--- src/rtl/obstacle_scheduler.sv ---
// rtl/obstacle_scheduler.sv - ten-slot scrolling obstacle scheduler with LFSR-driven vertical placement
module obstacle_scheduler #(
    parameter int SPAWN_TICKS = 60,
    parameter int SCROLL_STEP = 4,
    parameter int OBS_WIDTH   = 40,
    parameter int SPAWN_X     = 640
) (
    input  logic         clk,
    input  logic         rst_n,
    input  logic [1:0]   gamemode,
    input  logic         tick,
    output logic [199:0] obstacle_x,
    output logic [179:0] obstacle_y,
    output logic [9:0]   active,
    output logic [15:0]  passed_cnt
);

    localparam int NSLOT = 10;
    localparam int CW    = ($clog2(SPAWN_TICKS) > 6) ? $clog2(SPAWN_TICKS) : 6;

    localparam logic [CW-1:0] CNT_LAST  = CW'(SPAWN_TICKS - 1);
    localparam logic [9:0]    STEP      = 10'(SCROLL_STEP);
    localparam logic [9:0]    X_LEFT0   = 10'(SPAWN_X);
    localparam logic [9:0]    X_RIGHT0  = 10'(SPAWN_X + OBS_WIDTH);
    localparam logic [15:0]   LFSR_SEED = 16'hACE1;

    localparam logic [1:0] GM_INIT = 2'b00;
    localparam logic [1:0] GM_PLAY = 2'b01;

    logic [9:0]    xl_q [NSLOT];
    logic [9:0]    xr_q [NSLOT];
    logic [8:0]    yt_q [NSLOT];
    logic [8:0]    yb_q [NSLOT];
    logic [9:0]    xl_d [NSLOT];
    logic [9:0]    xr_d [NSLOT];
    logic [8:0]    yt_d [NSLOT];
    logic [8:0]    yb_d [NSLOT];
    logic [9:0]    active_d;
    logic [15:0]   passed_d;
    logic [CW-1:0] cnt_q;
    logic [CW-1:0] cnt_d;
    logic [15:0]   lfsr_q;
    logic [15:0]   lfsr_d;

    logic          spawn_req;
    logic          free_found;
    logic [3:0]    free_slot;
    logic [3:0]    retire_n;
    logic [16:0]   passed_sum;
    logic [8:0]    spawn_yt;

    // Slot registers drive the packed output buses directly.
    for (genvar g = 0; g < NSLOT; g++) begin : g_pack
        assign obstacle_x[20*g +: 20] = {xl_q[g], xr_q[g]};
        assign obstacle_y[18*g +: 18] = {yt_q[g], yb_q[g]};
    end

    assign spawn_yt = {1'b0, lfsr_q[7:0]} + 9'd40;

    // Next-state: clear in init, scroll/retire/count/spawn on a playing tick, hold otherwise.
    always_comb begin
        xl_d       = xl_q;
        xr_d       = xr_q;
        yt_d       = yt_q;
        yb_d       = yb_q;
        active_d   = active;
        passed_d   = passed_cnt;
        cnt_d      = cnt_q;
        lfsr_d     = lfsr_q;
        spawn_req  = 1'b0;
        free_found = 1'b0;
        free_slot  = 4'd0;
        retire_n   = 4'd0;
        passed_sum = 17'd0;

        case (gamemode)
            GM_INIT: begin
                for (int i = 0; i < NSLOT; i++) begin
                    xl_d[i] = '0;
                    xr_d[i] = '0;
                    yt_d[i] = '0;
                    yb_d[i] = '0;
                end
                active_d = '0;
                passed_d = '0;
                cnt_d    = '0;
            end
            GM_PLAY: begin
                if (tick) begin
                    for (int i = 0; i < NSLOT; i++) begin
                        if (active[i]) begin
                            if (xr_q[i] > STEP) begin
                                xr_d[i] = xr_q[i] - STEP;
                                xl_d[i] = (xl_q[i] > STEP) ? (xl_q[i] - STEP) : 10'd0;
                            end else begin
                                xl_d[i]     = '0;
                                xr_d[i]     = '0;
                                yt_d[i]     = '0;
                                yb_d[i]     = '0;
                                active_d[i] = 1'b0;
                                retire_n    = retire_n + 4'd1;
                            end
                        end
                    end

                    passed_sum = {1'b0, passed_cnt} + {13'd0, retire_n};
                    passed_d   = passed_sum[16] ? 16'hFFFF : passed_sum[15:0];

                    if (cnt_q == CNT_LAST) begin
                        cnt_d     = '0;
                        spawn_req = 1'b1;
                    end else begin
                        cnt_d = cnt_q + CW'(1);
                    end

                    // Eligibility uses the pre-tick active mask, so a slot retiring now stays empty this tick.
                    for (int i = 0; i < NSLOT; i++) begin
                        if (!active[i] && !free_found) begin
                            free_found = 1'b1;
                            free_slot  = 4'(i);
                        end
                    end

                    if (spawn_req && free_found) begin
                        for (int i = 0; i < NSLOT; i++) begin
                            if (free_slot == 4'(i)) begin
                                xl_d[i]     = X_LEFT0;
                                xr_d[i]     = X_RIGHT0;
                                yt_d[i]     = spawn_yt;
                                yb_d[i]     = spawn_yt + 9'd120;
                                active_d[i] = 1'b1;
                            end
                        end
                        lfsr_d = {lfsr_q[14:0], lfsr_q[15] ^ lfsr_q[13] ^ lfsr_q[12] ^ lfsr_q[10]};
                    end
                end
            end
            default: begin
            end
        endcase
    end

    // State register with asynchronous clear of every slot and reseed of the LFSR.
    always_ff @(posedge clk or negedge rst_n) begin
        if (!rst_n) begin
            for (int i = 0; i < NSLOT; i++) begin
                xl_q[i] <= '0;
                xr_q[i] <= '0;
                yt_q[i] <= '0;
                yb_q[i] <= '0;
            end
            active     <= '0;
            passed_cnt <= '0;
            cnt_q      <= '0;
            lfsr_q     <= LFSR_SEED;
        end else begin
            for (int i = 0; i < NSLOT; i++) begin
                xl_q[i] <= xl_d[i];
                xr_q[i] <= xr_d[i];
                yt_q[i] <= yt_d[i];
                yb_q[i] <= yb_d[i];
            end
            active     <= active_d;
            passed_cnt <= passed_d;
            cnt_q      <= cnt_d;
            lfsr_q     <= lfsr_d;
        end
    end

endmodule

--- config.mk ---
export PLATFORM = ihp-sg13g2
export DESIGN_NAME = obstacle_scheduler
export DESIGN_NICKNAME = d
export VERILOG_FILES = /design/src/rtl/obstacle_scheduler.sv
export SDC_FILE = /design/constraint.sdc
export NUM_CORES = 1
export LEC_CHECK = 0
export ABC_CLOCK_PERIOD_IN_PS = 2600
export BUFFER_PORTS_ARGS = -buffer_cell sg13g2_buf_2
export CORE_MARGIN = 20
export CORE_UTILIZATION = 29
export CTS_CLUSTER_SIZE = 5
export DETAILED_ROUTE_END_ITERATION = 6
export MAX_ROUTING_LAYER = Metal4
export PLACE_DENSITY = 0.57
export SLEW_MARGIN = 10
export SYNTH_ARGS = -nofsm -noshare
export SYNTH_HDL_FRONTEND = slang
export SYNTH_SLANG_ARGS = --single-unit
--- constraint.sdc ---
create_clock -name clk -period 2.6 [get_ports clk]
set_input_delay 0.13 -clock clk [delete_from_list [all_inputs] [get_ports clk]]
set_output_delay 0.13 -clock clk [all_outputs]
set_load 0.02 [all_outputs]
==> summary.json, run 1 <==
{
  "postLayoutSetupSlackWorst_ns": -0.101,
  "totalWireLength_um": 117000,
  "cts-root-buf": "buf_16",
  "routed_wirelength_normalized_by_instance_count_um": 37.4,
  "hpwl_um": 93300,
  "dr.pass1.iters": 4,
  "synth-warning-count": 1,
  "port-buffer-count": 410,
  "synth.lib_cells_used.distinct": 36,
  "run_status": "finished, violations left",
  "path_delay_family": "simple AND/OR/NAND/NOR gates",
  "ys_seq_elements": 428,
  "netlist_top_cells_count": "dfrbpq_1, o21ai_1, nand2_1",
  "synth_nets": 2475,
  "cts_tree": "built",
  "finalWeightedCongestion": 0.717,
  "insertion_delay_ns": 0.37,
  "number_of_instances_in_the_synthesized_netlist": 2470,
  "detail_route.drc_violations": 0,
  "failing_checks": "fanout limit, setup timing",
  "crit_chain": "nor4_2 -> nand4_1 -> buf_2 -> xnor2_1 -> buf_1 -> xnor2_1 -> buf_1 -> xnor2_1 -> a221oi_1 -> a21oi_2 -> xnor2_1 -> a21oi_2 -> or3_1 -> nand3_1 -> buf_8 -> nand2_2 -> buf_8 -> buf_8 -> or3_1 -> a21oi_2",
  "die_height_um": 408,
  "number_of_antenna_violations_at_the_first_check_in_global_routing": 0,
  "rows": 96,
  "ctsHtreeMaxLevel": 4,
  "crit_path_category": "register to register",
  "detail-route-antenna-nets": 0,
  "layout.cells.non_filler": 3116,
  "synth_area_um2": 39300,
  "start_util_pct": 29.5,
  "regToRegSetupSlack_ns": -0.10,
  "worstSetupStartpointType": "register",
  "diodes": 0,
  "design.final.nets": 3105,
  "max_slew.worst_pin.slew_ns": 0.649,
  "grt_usage_pct": 12.3,
  "nWellTaps": 0,
  "die_w_um": 408,
  "drv_fanout": 1,
  "power.ir.vdd_worst_mv": 15.9,
  "globalRoute.totalOverflow": 0,
  "synth_top_flop_cell": "dfrbpq_1",
  "grt_start_max_net_pins": 17,
  "ratio_of_routed_vias_to_standard_cells": 6.26,
  "p_per_area_nw_per_um2": 370,
  "yosys.area.top_type_share_pct": 53.4,
  "flow.area_growth_from_synthesis_pct": 25.5,
  "dpl.cell_count": 2977,
  "place_worst_setup_slack_ns": -0.241,
  "placeableCoreArea_um2": 133000,
  "netlist_top_cells_area": "dfrbpq_1, o21ai_1, nand2_1, buf_1, a21o_1",
  "cts_hold_repair.buffers": 0,
  "timing_hold_violations_final": 0,
  "critical_path.slowest_cell": "a221oi_1",
  "detailed_router_s_first_iteration_violation_count": 904,
  "synthMostInstantiatedCell": "dfrbpq_1",
  "timing.critical_path.arrival_ns": 2.91,
  "crit_path_max_fanout": 6,
  "num_io_pins": 411,
  "postSynthAreaPerCell_um2": 15.9,
  "ctsLongestPathBuffers": 3,
  "end_kind": "register",
  "final.setup_skew_ns": 0.0437,
  "setup_violations": 16,
  "max_freq_ghz": 0.370,
  "holdCritPathClass": "primary input to register",
  "rsz0062_at_grt": "true",
  "tritoncts_num_sinks": 428,
  "crit_path_frequent_cell": "xnor2_1",
  "leakage_nw": 5570,
  "drv_cap": 0,
  "critPathBufInv": 6,
  "required_worst_endpoint_ns": 2.81,
  "utilization_pct": 37.0,
  "vias": 19508,
  "min_period_over_period_pct": 104,
  "layout-drive-gt1-share_pct": 20.3,
  "cts-buffers-inserted": 103,
  "sequential_cell_area_fraction_in_the_yosys_report_pct": 53.4,
  "first_global_vias": 20396,
  "period_needed_ns": 2.70,
  "grt_first_pass_wirelength_um": 165000,
  "timing.final.max_slew_violations": 0,
  "fin_tns_setup_ns": -1.27,
  "relSlewSlack_pct": 74.1,
  "clk_pin_slew_worst_paths_ns": 0.02,
  "dieArea_um2": 167000,
  "fillCellCount": 8532,
  "synthDominantAreaCellType": "dfrbpq_1",
  "timing.critical_path.slowest_cell_delay_ns": 0.19
}
path summary, 6_finish.rpt:
check | end | depth (start not counted) | startpoint
max reg2reg | passed_cnt[15]$_DFFE_PN0P_ | 20 | obstacle_x[26]$_DFFE_PN0P_
max in group asynchronous | obstacle_y[126]$_DFFE_PN0P_ | 5 | rst_n
max | passed_cnt[15]$_DFFE_PN0P_ | 20 | obstacle_x[26]$_DFFE_PN0P_
min in group asynchronous | obstacle_y[79]$_DFFE_PN0P_ | 2 | rst_n
min | passed_cnt[7]$_DFFE_PN0P_ | 4 | gamemode[1]
min reg2reg | lfsr_q[15]$_DFFE_PN1P_ | 1 | lfsr_q[14]$_DFFE_PN0P_
cell families (layout without fill, tap and decap cells):
| kind of cell | Yosys count | after routing | synth area share, % |
|---|---|---|---|
| AOI/OAI and AO/OA | 685 | 685 | 17.2 |
| muxes | 11 | 11 | 0.508 |
| and+or+nand+nor | 887 | 887 | 19.3 |
| xor gates and xnor gates | 58 | 58 | 2.14 |
| DFF | 428 | 428 | 53.4 |
| buffers and inverters | 401 | 1047 | 7.47 |
sequential cells by signal (all words and copies together), names as in the netlist:
name / count
passed_cnt: 16
lfsr_q: 16
obstacle_x: 200
obstacle_y: 180
cnt_q: 6
active: 10
metal layers:
metal | wire (um) | global-route usage [%] | part of all wire (%) | vias up
Metal5 | 0 | - | 0 | -
Metal4 | 2580 | 0.159 | 2.2 | 0
Metal3 | 59300 | 16.6 | 51 | 347
Metal2 | 54600 | 19.0 | 47 | 9236
Metal1 | - | - | - | 9925
where the power goes:
group,internal [mW],switching [mW]
clock,6.32,2.58
combinational,0.0944,0.300
sequential,8.93,0.00692
placed cells by master, fill, tap and decap left out, drive strengths merged, types with 16 or more instances in the layout:
cell    netlist  final
a21o        101    101
a21oi       118    118
a22oi        76     76
and2         60     60
buf         296    941
dfrbpq      428    428
inv         105    106
nand2       312    312
nand2b       42     42
nand3        54     54
nand4        40     40
nor2        165    165
nor2b        48     48
nor3         77     77
nor4         26     26
o21ai       381    381
or2          26     26
xnor2        42     42
xor2         16     16
area by class of cell:
cell class | count | area (um2) | share of cell area, %
Clock inverter | 1 | 7.26 | 0.0147
Sequential cell | 428 | 21000 | 42.5
Multi-Input combinational cell | 1641 | 15500 | 31.4
Inverter | 105 | 573 | 1.16
Timing Repair Buffer | 821 | 7110 | 14.4
Clock buffer | 120 | 5180 | 10.5
timing repair:
action | in CTS | in global routing
endpoints found under the setup margin | 16 | 205
pin swaps | 28 | 21
setup buffers | 10 | 9
resized for setup | 10 | 14
worst reg2reg max path: stages (launching register included):
cell	delay, ns
dfrbpq_2	0.18
nor4_2	0.18
nand4_1	0.13
buf_2	0.13
xnor2_1	0.14
buf_1	0.12
xnor2_1	0.15
buf_1	0.12
xnor2_1	0.08
a221oi_1	0.19
a21oi_2	0.08
xnor2_1	0.19
a21oi_2	0.11
or3_1	0.15
nand3_1	0.07
buf_8	0.10
nand2_2	0.07
buf_8	0.10
buf_8	0.07
or3_1	0.13
a21oi_2	0.05
metrics by stage:
stage | area (um2) | hold WS [ns] | power, mW
5_1_grt | 49300 | 0.131 | 18.6
3_5_place_dp | 43900 | 0.267 | 9.40
3_3_place_gp | 43900 | 0.262 | 9.40
6_report | 49300 | 0.147 | 18.2
2_1_floorplan | 39300 | 0.227 | 9.16
4_1_cts | 49200 | 0.0854 | 18.3
No activity file was read; power rests on OpenSTA's default activity.
==> run 2: changes to the inputs <==
--- a/config.mk
+++ b/config.mk
@@ -13,6 +13,7 @@
 export DETAILED_ROUTE_END_ITERATION = 6
 export MAX_ROUTING_LAYER = Metal4
 export PLACE_DENSITY = 0.57
+export RECOVER_POWER = 25
 export SLEW_MARGIN = 10
 export SYNTH_ARGS = -nofsm -noshare
 export SYNTH_HDL_FRONTEND = slang
==> summary.json, run 2 (synthesis results as in run 1) <==
{
  "detail-route-antenna-nets": 0,
  "power.ir.vdd_worst_mv": 15.9,
  "grt_start_max_net_pins": 17,
  "p_sw_mw": 2.88,
  "design.final.nets": 3105,
  "cts-root-buf": "buf_16",
  "leakage_nw": 5570,
  "p_per_area_nw_per_um2": 370,
  "fillCellCount": 8536,
  "nWellTaps": 0,
  "cellInternalPower_mw": 15.3,
  "layout_commonest_cell": "buf_2",
  "max_freq_ghz": 0.370,
  "die_w_um": 408,
  "detailed_router_s_first_iteration_violation_count": 912,
  "crit_path_max_fanout": 6,
  "timing_hold_violations_final": 0,
  "ratio_of_routed_vias_to_standard_cells": 6.26,
  "diodes": 0,
  "postLayoutSetupSlackWorst_ns": -0.100,
  "metal3_wirelength_um": 59400,
  "worstSetupStartpointType": "register",
  "totalPowerFinal_mw": 18.2,
  "drv_cap": 0,
  "detail_route.drc_violations": 0,
  "grt_first_pass_wirelength_um": 165000,
  "num_io_pins": 411,
  "metal2_length_um": 54700,
  "finalWeightedCongestion": 0.717,
  "power.switching_fraction_pct": 15.8,
  "routed_wirelength_normalized_by_instance_count_um": 37.4,
  "dieArea_um2": 167000,
  "worst_hold_slack_ns": 0.147,
  "ctsLongestPathBuffers": 3,
  "number_of_antenna_violations_at_the_first_check_in_global_routing": 0,
  "end_kind": "register",
  "timing.final.max_slew_violations": 0,
  "rows": 96,
  "crit_path_category": "register to register",
  "vias": 19506,
  "tritoncts_num_sinks": 428,
  "largest_register_ffs": 200,
  "start_util_pct": 29.5,
  "first_global_vias": 20396,
  "period_needed_ns": 2.70,
  "holdCritPathClass": "primary input to register",
  "grt_usage_pct": 12.3,
  "min_period_over_period_pct": 104,
  "utilization_pct": 37.0,
  "relSlewSlack_pct": 74.1,
  "totalWireLength_um": 117000,
  "cts-buffers-inserted": 103,
  "run_status": "finished, violations left",
  "timing.critical_path.arrival_ns": 2.91,
  "ctsHtreeMaxLevel": 4,
  "setup_violations": 16,
  "globalRoute.totalOverflow": 0,
  "rsz0062_at_grt": "true",
  "most-common-layout-cells": "buf_2, dfrbpq_1, o21ai_1",
  "clk_pin_slew_worst_paths_ns": 0.02,
  "insertion_delay_ns": 0.37,
  "wl_metal4_um": 2460,
  "required_worst_endpoint_ns": 2.81,
  "power.combinational.fraction_pct": 2.2,
  "hpwl_um": 93300,
  "seq_power_share_pct": 49.0,
  "placeableCoreArea_um2": 133000,
  "failing_checks": "fanout limit, setup timing",
  "cts_tree": "built",
  "die_height_um": 408,
  "drv_fanout": 1,
  "port-buffer-count": 410,
  "flow.area_growth_from_synthesis_pct": 25.5,
  "clock_share_of_power_pct": 48.8,
  "layout-drive-gt1-share_pct": 20.1,
  "place_worst_setup_slack_ns": -0.241,
  "final.setup_skew_ns": 0.0436,
  "max_slew.worst_pin.slew_ns": 0.649,
  "dr.pass1.iters": 4
}
## run 2: cell count changes in the layout (fill, tap and decap cells not counted)
cell,before,now
buf_2,451,445
buf_1,353,359
## run 2: power groups by stage
stage | Clock (mW) | Sequential (mW) | Combinational [mW]
finish | 8.90 | 8.94 | 0.394
global route | 9.26 | 8.94 | 0.439
CTS | 8.96 | 8.94 | 0.398
detailed placement | 0 | 9.00 | 0.396
global placement | 0 | 9.00 | 0.396
floorplan | 0 | 9.01 | 0.157
## run 2: repair_timing
| item | CTS | global route |
|---|---|---|
| resized for setup | 10 | 14 |
| endpoints found under the setup margin | 16 | 205 |
| pin swaps | 28 | 21 |
| hold buffers | 0 | 0 |
| setup buffers | 10 | 9 |
## run 2: path summary, 6_finish.rpt
path / start / to / slack [ns] / cells past startpoint
setup / recovery: obstacle_x[26]$_DFFE_PN0P_ / passed_cnt[15]$_DFFE_PN0P_ / -0.10 / 20
hold / removal: gamemode[1] / passed_cnt[7]$_DFFE_PN0P_ / 0.15 / 4
setup reg to reg: obstacle_x[26]$_DFFE_PN0P_ / passed_cnt[15]$_DFFE_PN0P_ / -0.10 / 20
hold reg to reg: lfsr_q[14]$_DFFE_PN0P_ / lfsr_q[15]$_DFFE_PN1P_ / 0.27 / 1
max in group asynchronous: rst_n / obstacle_x[150]$_DFFE_PN0P_ / 1.35 / 5
min in group asynchronous: rst_n / obstacle_y[79]$_DFFE_PN0P_ / 0.28 / 2
## run 2: through the flow
step	setup TNS (ns)	cells	instance area, um2
after floorplan	0	2470	39300
after global placement	-2.88	2977	43900
after detailed placement	-3.40	2977	43900
after CTS	-0.998	3107	49200
after global routing	-6.58	3116	49300
final	-1.27	3116	49300
## run 2: final cells by class
| class | instances | area (um2) | share of cell area [%] |
|---|---|---|---|
| clock buffer | 120 | 5180 | 10.5 |
| clock inverter | 1 | 7.26 | 0.0147 |
| inverter | 105 | 573 | 1.16 |
| multi-input combinational | 1641 | 15500 | 31.4 |
| sequential | 428 | 21000 | 42.5 |
| timing repair buffer | 821 | 7100 | 14.4 |
## run 2: worst max-delay path: stages, from the launching register on
cell and delay (ns):
dfrbpq_2 0.18, nor4_2 0.18, nand4_1 0.13, buf_2 0.13
xnor2_1 0.14, buf_1 0.12, xnor2_1 0.15, buf_1 0.12
xnor2_1 0.08, a221oi_1 0.19, a21oi_2 0.08, xnor2_1 0.19
a21oi_2 0.11, or3_1 0.15, nand3_1 0.07, buf_8 0.10
nand2_2 0.07, buf_8 0.10, buf_8 0.07, or3_1 0.13
a21oi_2 0.05
## run 2: routing by layer
metal	global-route usage, %	part of all wire (%)	vias to the layer above
Metal4	0.159	2.1	0
Metal5	-	0	-
Metal1	-	-	9927
Metal3	16.6	51	342
Metal2	19.0	47	9237
==> run 3: changes to the inputs <==
--- a/config.mk
+++ b/config.mk
@@ -11,7 +11,6 @@
 export CORE_UTILIZATION = 29
 export CTS_CLUSTER_SIZE = 5
 export DETAILED_ROUTE_END_ITERATION = 6
-export MAX_ROUTING_LAYER = Metal4
 export PLACE_DENSITY = 0.57
 export RECOVER_POWER = 25
 export SLEW_MARGIN = 10
==> summary.json, run 3 (synthesis results as in run 1) <==
{
  "worstSetupStartpointType": "register",
  "start_util_pct": 29.5,
  "timing.final.max_slew_violations": 0,
  "cell_area_reported_after_detailed_placement_um2": 43900,
  "setup_violations": 16,
  "postLayoutSetupSlackWorst_ns": -0.103,
  "rsz0062_at_grt": "true",
  "cts-root-buf": "buf_16",
  "run_status": "finished, violations left",
  "totalPowerFinal_mw": 18.2,
  "period_needed_ns": 2.70,
  "drv_fanout": 1,
  "critical_path.slowest_cell": "a221oi_1",
  "layout_commonest_cell": "buf_2",
  "die_height_um": 408,
  "hold_depth": 4,
  "min_from": "gamemode[1]",
  "power.ir.vdd_worst_mv": 16.0,
  "worstReg2RegStart": "obstacle_x[26]$_DFFE_PN0P_",
  "place_worst_setup_slack_ns": -0.241,
  "p_per_area_nw_per_um2": 370,
  "leakage_nw": 5570,
  "dieArea_um2": 167000,
  "max_freq_ghz": 0.370,
  "detailed_router_s_first_iteration_violation_count": 942,
  "timing.critical_path.arrival_ns": 2.91,
  "first_global_vias": 20281,
  "dr.pass1.iters": 5,
  "crit_path_category": "register to register",
  "largest_register_ffs": 200,
  "nWellTaps": 0,
  "worst_hold_slack_ns": 0.144,
  "vias": 19497,
  "port-buffer-count": 410,
  "clk_pin_slew_worst_paths_ns": 0.02,
  "max_slew.worst_pin.slew_ns": 0.638,
  "min_period_over_period_pct": 104,
  "most-common-layout-cells": "buf_2, dfrbpq_1, o21ai_1",
  "crit_chain": "nor4_2 -> nand4_1 -> buf_2 -> xnor2_1 -> buf_1 -> xnor2_1 -> buf_1 -> xnor2_1 -> a221oi_1 -> a21oi_2 -> xnor2_1 -> a21oi_2 -> or3_1 -> nand3_1 -> buf_8 -> nand2_2 -> buf_8 -> buf_8 -> or3_1 -> a21oi_2",
  "number_of_cell_instances_on_the_worst_register_to_register_path": 20,
  "design.final.nets": 3105,
  "crit_path_max_fanout": 6,
  "layout-drive-gt1-share_pct": 20.0,
  "timing.critical_path.slowest_cell_delay_ns": 0.20,
  "ctsHtreeMaxLevel": 4,
  "placeableCoreArea_um2": 133000,
  "path_delay_family": "simple AND/OR/NAND/NOR gates",
  "area_used_by_multi_input_combinational_logic_um2": 15500,
  "hpwl_um": 93300,
  "fin_tns_setup_ns": -1.35,
  "cts_tree": "built",
  "failing_checks": "fanout limit, setup timing",
  "end_kind": "register",
  "final.setup_skew_ns": 0.0374,
  "insertion_delay_ns": 0.36,
  "die_w_um": 408,
  "ctsLongestPathBuffers": 3,
  "cts-buffers-inserted": 103,
  "finalWeightedCongestion": 0.573,
  "holdCritPathClass": "primary input to register",
  "ff_latch_area_um2": 21000,
  "crit_path_frequent_cell": "xnor2_1",
  "globalRoute.totalOverflow": 0,
  "final_area_um2": 49300,
  "fillCellCount": 8535,
  "ratio_of_routed_vias_to_standard_cells": 6.26,
  "flow.area_growth_from_synthesis_pct": 25.5,
  "diodes": 0,
  "drv_cap": 0,
  "grt_first_pass_wirelength_um": 165000,
  "required_worst_endpoint_ns": 2.81,
  "routed_wirelength_normalized_by_instance_count_um": 37.4,
  "timing_hold_violations_final": 0,
  "detail-route-antenna-nets": 0,
  "totalWireLength_um": 116000,
  "critPathBufInv": 6,
  "cp.depth": 20,
  "rows": 96,
  "relSlewSlack_pct": 74.6,
  "grt_usage_pct": 8.88,
  "grt_start_max_net_pins": 17,
  "tritoncts_num_sinks": 428,
  "num_io_pins": 411,
  "number_of_antenna_violations_at_the_first_check_in_global_routing": 0,
  "worstSetupStartpoint": "obstacle_x[26]$_DFFE_PN0P_",
  "detail_route.drc_violations": 0
}
run 3: cell types whose count changed in the layout (fill, tap and decap cells not counted):
cell | previous run | this run
buf_8 | 18 | 19
buf_1 | 359 | 358
nand2_1 | 306 | 309
nand2_2 | 6 | 3
run 3: per-stage QoR:
| step | utilization, % | std cells |
|---|---|---|
| 4_1_cts | 36.9 | 3107 |
| 3_5_place_dp | 32.9 | 2977 |
| 5_1_grt | 37.0 | 3116 |
| 3_3_place_gp | 32.9 | 2977 |
| 2_1_floorplan | - | 2470 |
| 6_report | 37.0 | 3116 |
run 3: where the power goes:
group          switching, mW  internal, mW  total, mW
logic                  0.299        0.0932      0.393
registers            0.00688          8.93       8.94
clock network           2.58          6.32       8.90
run 3: repair_timing:
item / in CTS / in global routing
hold buffers: 0 / 0
setup endpoints to repair: 16 / 204
setup buffers: 10 / 9
resized for setup: 10 / 11
pin swaps: 28 / 21
run 3: area by class of cell:
class | instances | area share, %
flip-flops and latches | 428 | 42.5
multi-input cells | 1641 | 31.4
repair buffers | 821 | 14.4
clock buffers | 120 | 10.5
inverters | 105 | 1.16
clock inverters | 1 | 0.0147
run 3: worst paths after layout:
path | to | slack [ns]
worst max-delay path | passed_cnt[15]$_DFFE_PN0P_ | -0.10
max in group asynchronous | obstacle_x[150]$_DFFE_PN0P_ | 1.36
worst min register to register | lfsr_q[15]$_DFFE_PN1P_ | 0.27
worst min-delay path | passed_cnt[7]$_DFFE_PN0P_ | 0.14
min in group asynchronous | obstacle_y[79]$_DFFE_PN0P_ | 0.28
worst max register to register | passed_cnt[15]$_DFFE_PN0P_ | -0.10
run 3: worst reg2reg max path: stages (launching register included):
cell and delay (ns):
dfrbpq_2 0.18, nor4_2 0.18, nand4_1 0.13, buf_2 0.13
xnor2_1 0.13, buf_1 0.12, xnor2_1 0.16, buf_1 0.12
xnor2_1 0.08, a221oi_1 0.20, a21oi_2 0.09, xnor2_1 0.19
a21oi_2 0.10, or3_1 0.15, nand3_1 0.07, buf_8 0.10
nand2_2 0.07, buf_8 0.10, buf_8 0.07, or3_1 0.13
a21oi_2 0.05
run 3: layer usage:
| metal | vias up | routed length [um] | part of all wire (%) | GRT usage, % |
|---|---|---|---|---|
| Metal1 | 9931 | - | - | - |
| Metal2 | 9255 | 54500 | 47 | 18.9 |
| Metal3 | 307 | 59400 | 51 | 16.6 |
| Metal4 | 4 | 2570 | 2.2 | 0.161 |
| Metal5 | - | 13 | 0.011 | 0 |
